## src/rtl/noc_pkg.sv

```systemverilog
// Shared NoC definitions: flit type encodings, type-field position and
// the packet framing states used by the input and output flow control.
package noc_pkg;

    localparam int FLIT_TYPE_BITS = 2;

    typedef enum logic [1:0] {
        FLIT_BODY   = 2'b00,
        FLIT_HEAD   = 2'b01,
        FLIT_TAIL   = 2'b10,
        FLIT_SINGLE = 2'b11
    } flit_type_e;

    typedef enum logic {
        FRAME_IDLE = 1'b0,
        FRAME_PKT  = 1'b1
    } frame_state_e;

    // The type field sits in the top FLIT_TYPE_BITS of every flit.
    function automatic int flit_type_lsb(input int flit_width);
        return flit_width - FLIT_TYPE_BITS;
    endfunction

endpackage

```

## src/rtl/noc_fifo.sv

```systemverilog
// First-word-fall-through flit buffer with wrapping pointers and an
// occupancy counter; a write is never visible on dout in the same cycle.
module noc_fifo #(
    parameter int FLIT_WIDTH = 34,
    parameter int DEPTH      = 4
) (
    input  logic                       clk,
    input  logic                       rst,
    input  logic                       wr_en,
    input  logic [FLIT_WIDTH-1:0]      din,
    input  logic                       rd_en,
    output logic [FLIT_WIDTH-1:0]      dout,
    output logic                       empty,
    output logic                       full,
    output logic [$clog2(DEPTH):0]     count
);

    localparam int PTR_W = $clog2(DEPTH);
    localparam int CNT_W = PTR_W + 1;
    localparam logic [CNT_W-1:0] FULL_COUNT = CNT_W'(DEPTH);

    logic [FLIT_WIDTH-1:0] mem [DEPTH];
    logic [PTR_W-1:0]      wr_ptr;
    logic [PTR_W-1:0]      rd_ptr;
    logic [CNT_W-1:0]      cnt;
    logic                  do_wr;
    logic                  do_rd;

    assign empty = (cnt == '0);
    assign full  = (cnt == FULL_COUNT);
    assign count = cnt;
    assign dout  = mem[rd_ptr];

    assign do_wr = wr_en && !full;
    assign do_rd = rd_en && !empty;

    always_ff @(posedge clk) begin
        if (do_wr) begin
            mem[wr_ptr] <= din;
        end
    end

    // DEPTH is a power of two, so the pointers wrap by plain overflow.
    always_ff @(posedge clk) begin
        if (rst) begin
            wr_ptr <= '0;
            rd_ptr <= '0;
            cnt    <= '0;
        end else begin
            if (do_wr) begin
                wr_ptr <= wr_ptr + 1'b1;
            end
            if (do_rd) begin
                rd_ptr <= rd_ptr + 1'b1;
            end
            case ({do_wr, do_rd})
                2'b10:   cnt <= cnt + 1'b1;
                2'b01:   cnt <= cnt - 1'b1;
                default: cnt <= cnt;
            endcase
        end
    end

endmodule

```

## src/rtl/input_flow_control.sv

```systemverilog
// Router input port: return/ready generation toward upstream plus a packet
// framing checker that drops out-of-order flits and flags them on pkt_err.
module input_flow_control
    import noc_pkg::*;
#(
    parameter int FLIT_WIDTH = 34,
    parameter int DEPTH      = 4
) (
    input  logic                       clk,
    input  logic                       rst,
    input  logic                       val,
    input  logic [FLIT_WIDTH-1:0]      din,
    output logic                       ret,
    input  logic                       rd_en,
    output logic [FLIT_WIDTH-1:0]      dout,
    output logic                       empty,
    output logic                       full,
    output logic [$clog2(DEPTH):0]     count,
    output logic                       pkt_err
);

    localparam int TYPE_LSB = flit_type_lsb(FLIT_WIDTH);

    frame_state_e state;
    frame_state_e next_state;
    flit_type_e   ftype;
    logic         accepted;
    logic         frame_ok;
    logic         fifo_wr;

    // ret comes straight from registered occupancy, never from val/rd_en.
    assign ret      = !full;
    assign accepted = val && ret;
    assign ftype    = flit_type_e'(din[TYPE_LSB +: FLIT_TYPE_BITS]);
    assign fifo_wr  = accepted && frame_ok;

    always_ff @(posedge clk) begin
        if (rst) begin
            state   <= FRAME_IDLE;
            pkt_err <= 1'b0;
        end else begin
            state   <= next_state;
            pkt_err <= accepted && !frame_ok;
        end
    end

    // Only accepted flits advance the framing state; bad ones leave it alone.
    always_comb begin
        next_state = state;
        frame_ok   = 1'b0;
        case (state)
            FRAME_IDLE: begin
                if (ftype == FLIT_HEAD) begin
                    frame_ok   = 1'b1;
                    next_state = FRAME_PKT;
                end else if (ftype == FLIT_SINGLE) begin
                    frame_ok = 1'b1;
                end
            end
            FRAME_PKT: begin
                if (ftype == FLIT_BODY) begin
                    frame_ok = 1'b1;
                end else if (ftype == FLIT_TAIL) begin
                    frame_ok   = 1'b1;
                    next_state = FRAME_IDLE;
                end
            end
            default: next_state = FRAME_IDLE;
        endcase
        if (!accepted) begin
            next_state = state;
        end
    end

    noc_fifo #(
        .FLIT_WIDTH (FLIT_WIDTH),
        .DEPTH      (DEPTH)
    ) u_fifo (
        .clk   (clk),
        .rst   (rst),
        .wr_en (fifo_wr),
        .din   (din),
        .rd_en (rd_en),
        .dout  (dout),
        .empty (empty),
        .full  (full),
        .count (count)
    );

endmodule

```

## config.mk

```make
export PLATFORM = ihp-sg13g2
export DESIGN_NAME = input_flow_control
export DESIGN_NICKNAME = d
export VERILOG_FILES = /design/src/rtl/noc_pkg.sv /design/src/rtl/noc_fifo.sv /design/src/rtl/input_flow_control.sv
export SDC_FILE = /design/constraint.sdc
export NUM_CORES = 1
export LEC_CHECK = 0
export BUFFER_PORTS_ARGS = -buffer_cell sg13g2_buf_2
export CAP_MARGIN = 10
export CORE_MARGIN = 20
export CORE_UTILIZATION = 52
export CTS_CLUSTER_DIAMETER = 200
export DETAILED_ROUTE_END_ITERATION = 6
export GPL_TIMING_DRIVEN = 0
export PLACE_DENSITY = 0.75
export SYNTH_ARGS = -nofsm -noshare
export SYNTH_HDL_FRONTEND = slang
export SYNTH_SLANG_ARGS = --single-unit
```

## constraint.sdc

```tcl
create_clock -name clk -period 1.2 [get_ports clk]
set_input_delay 0.3 -clock clk [delete_from_list [all_inputs] [get_ports clk]]
set_output_delay 0.3 -clock clk [all_outputs]
set_load 0.01 [all_outputs]
```

==> results.cfg <==
[detailed_routing]
wl_metal4_um = 129
num_vias = 4125
drtIter0Drc = 105
drc_errors = 0
post_drt_wl_per_cell_um = 29.1
detail-route-antenna-nets = 0
routed_wl_mm = 22.0
dr.pass1.iters = 4
via_per_inst = 5.46
dr_wl_metal3_mm = 9.10
wl_metal2_mm = 12.8

[synthesis]
yosysTopAreaCellShare_pct = 58.6
yosys_warnings = 1
synth.area.top_cells = dfrbpq_1 59%, mux2_1 19%, mux4_1 11%, buf_16 4.8%, mux2_2 0.81%
syn_area_um2 = 12300
synth_cells = 403
ys_seq_area_share_pct = 58.6
ys_seq_elements = 147
yosysMostFrequentCell = dfrbpq_1
avgSynthCellArea_um2 = 30.5
yosysTopAreaCell = dfrbpq_1
postSynth.topFlopCell = dfrbpq_1
yosys-top-cells-count = 147 x dfrbpq_1, 131 x mux2_1, 34 x mux4_1
yosys.cell_types.count = 27

[power_and_ir_drop]
power_mw = 16.1
p_leak_nw = 510
p_per_area_nw_per_um2 = 912
vdd_drop_max_mv = 6.72

[critical_path]
cp_common_cell = buf_2
arrival_ns = 1.17
crit_type = flop to primary output
crit_path_end_kind = primary output
required_ns = 0.90
worst-path-max-fanout = 5
crit_family = buffers and inverters
slowest_stage = dfrbpq_2
slowest_delay_ns = 0.25
crit_buf_inv = 3
cp-start-kind = flop
cp_cell_sequence = buf_2, buf_1, mux4_1, buf_2

[worst_hold_path]
hold_path.class = input pin to flop

[timing]
whs_ns = 0.116
hold_viol = 0
timing.slew.headroom_pct = 92.9
fin_setup_tns_ns = -9.59
rsz0062_at_grt = yes
period_minus_slack_ns = 1.47
setup_violations = 84
max_freq_mhz = 680
skew_ns = 0.00674
tightest_slew_ns = 0.178
slew_viol_final = 0
drv_fanout = 1
post-route-period-util_pct = 123
fin_ws_ns = -0.270

[global_routing]
grt_pass1_vias = 4648
grt_antenna_before_repair = 0
grt_pass1_wl_mm = 33.6
grt_max_degree = 17
track_usage_pct = 8.06
grt-ovfl-total = 0

[cts]
insertion_delay_ns = 0.37
htreeDepth = 5
cts_buffer_depth = 3
cts_hold_buf = 0
cts_tree = built
clock-sinks = 147
cts_root_buffer = buf_8
numCtsBuffers = 49
clkTransAtPathRegs_ns = 0.03

[floorplanning]
n_tap_cell = 0
die-area_um2 = 37500
placementRows = 39
core_um2 = 22600
io-pin-count = 79
die_w_um = 194
die_h_um = 194
initial_core_util_pct = 54.3

[placed_design]
hpwl_mm = 15.0
numPortBuffers = 75
dp.cells = 644
place_ws_ns = -0.591
gp_congestion = 0.519

[run_status]
status = finished, violations left
failed_checks = max-fanout violations, negative setup slack

[flow_run]
cap_violations = 0

[cells_and_area]
stdcell_count = 756
area_growth_pct = 43.4
drive_gt1_share_pct = 29.5
fillers = 773
nNetsFinal = 783
n_antenna_cell = 0
[routing by layer]
metal	global-route usage, %	share of wire [%]	up-vias
Metal1	-	-	2195
Metal2	21.0	58	1889
Metal3	12.2	41	41
Metal4	0	0.59	0
Metal5	0	0	-
[cell usage in the layout (no fill, tap or decap), drive strengths merged]
master	instances
mux4	34
nand3b	1
mux2	136
nor4	4
nand2	2
or3	1
dfrbpq	147
a21o	3
nand2b	5
nor2	8
nor2b	1
and2	1
inv	20
a221oi	1
tiehi	147
a21oi	6
buf	226
xnor2	2
nand3	6
nand4	2
xor2	3
[cell type report]
cell class	instances	area, um2	area share (%)
Buffer	22	651	3.69
Clock buffer	49	1500	8.53
Clock inverter	13	70.8	0.401
Inverter	7	41.7	0.237
Multi-Input combinational cell	216	4240	24.1
Sequential cell	147	7210	40.9
Tie cell	147	1070	6.05
Timing Repair Buffer	155	2840	16.1
[final timing paths]
kind,from,endpoint,slack (ns),depth (start not counted)
setup / recovery,flop,dout[33],-0.27,4
hold / removal,rst,u_fifo.wr_ptr[1],0.12,2
setup reg to reg,u_fifo.count[2],u_fifo.mem[1][28],-0.07,9
hold reg to reg,u_fifo.mem[2][28],u_fifo.mem[2][28],0.32,1
[kinds of logic after synthesis]
logic type	count (synthesis)	share of synthesized area [%]
AO/OA/AOI/OAI	10	0.871
XOR/XNOR	5	0.590
buffers and inverters	39	6.92
flip-flops	147	58.6
multiplexers	170	30.7
other	1	0.0590
AND/OR/NAND/NOR	31	2.32
[where the power goes]
part           internal, mW  switching, mW
Combinational          1.24          0.629
Clock                  3.98           1.75
Sequential             8.09          0.389
Total                  13.3           2.77
[repair_timing]
action                     4_1_cts  5_1_grt
pin swaps                        3        4
setup buffers                   45       17
setup endpoints to repair      157      169
gates resized for setup        126       39
[stage by stage]
| step | utilization [%] | area, um2 |
|---|---|---|
| after floorplan | - | 13400 |
| after global placement | 62.2 | 14100 |
| after detailed placement | 62.8 | 14200 |
| after CTS | 76.0 | 17200 |
| after global routing | 77.9 | 17600 |
| final | 77.9 | 17600 |
[flip-flops by register name, indices dropped and copies added, names as in the netlist, named ones only]
register	flops
state	1
u_fifo.wr_ptr	2
pkt_err	1
u_fifo.mem	136
u_fifo.rd_ptr	2
u_fifo.count	3
No activity file was read; power rests on OpenSTA's default activity.
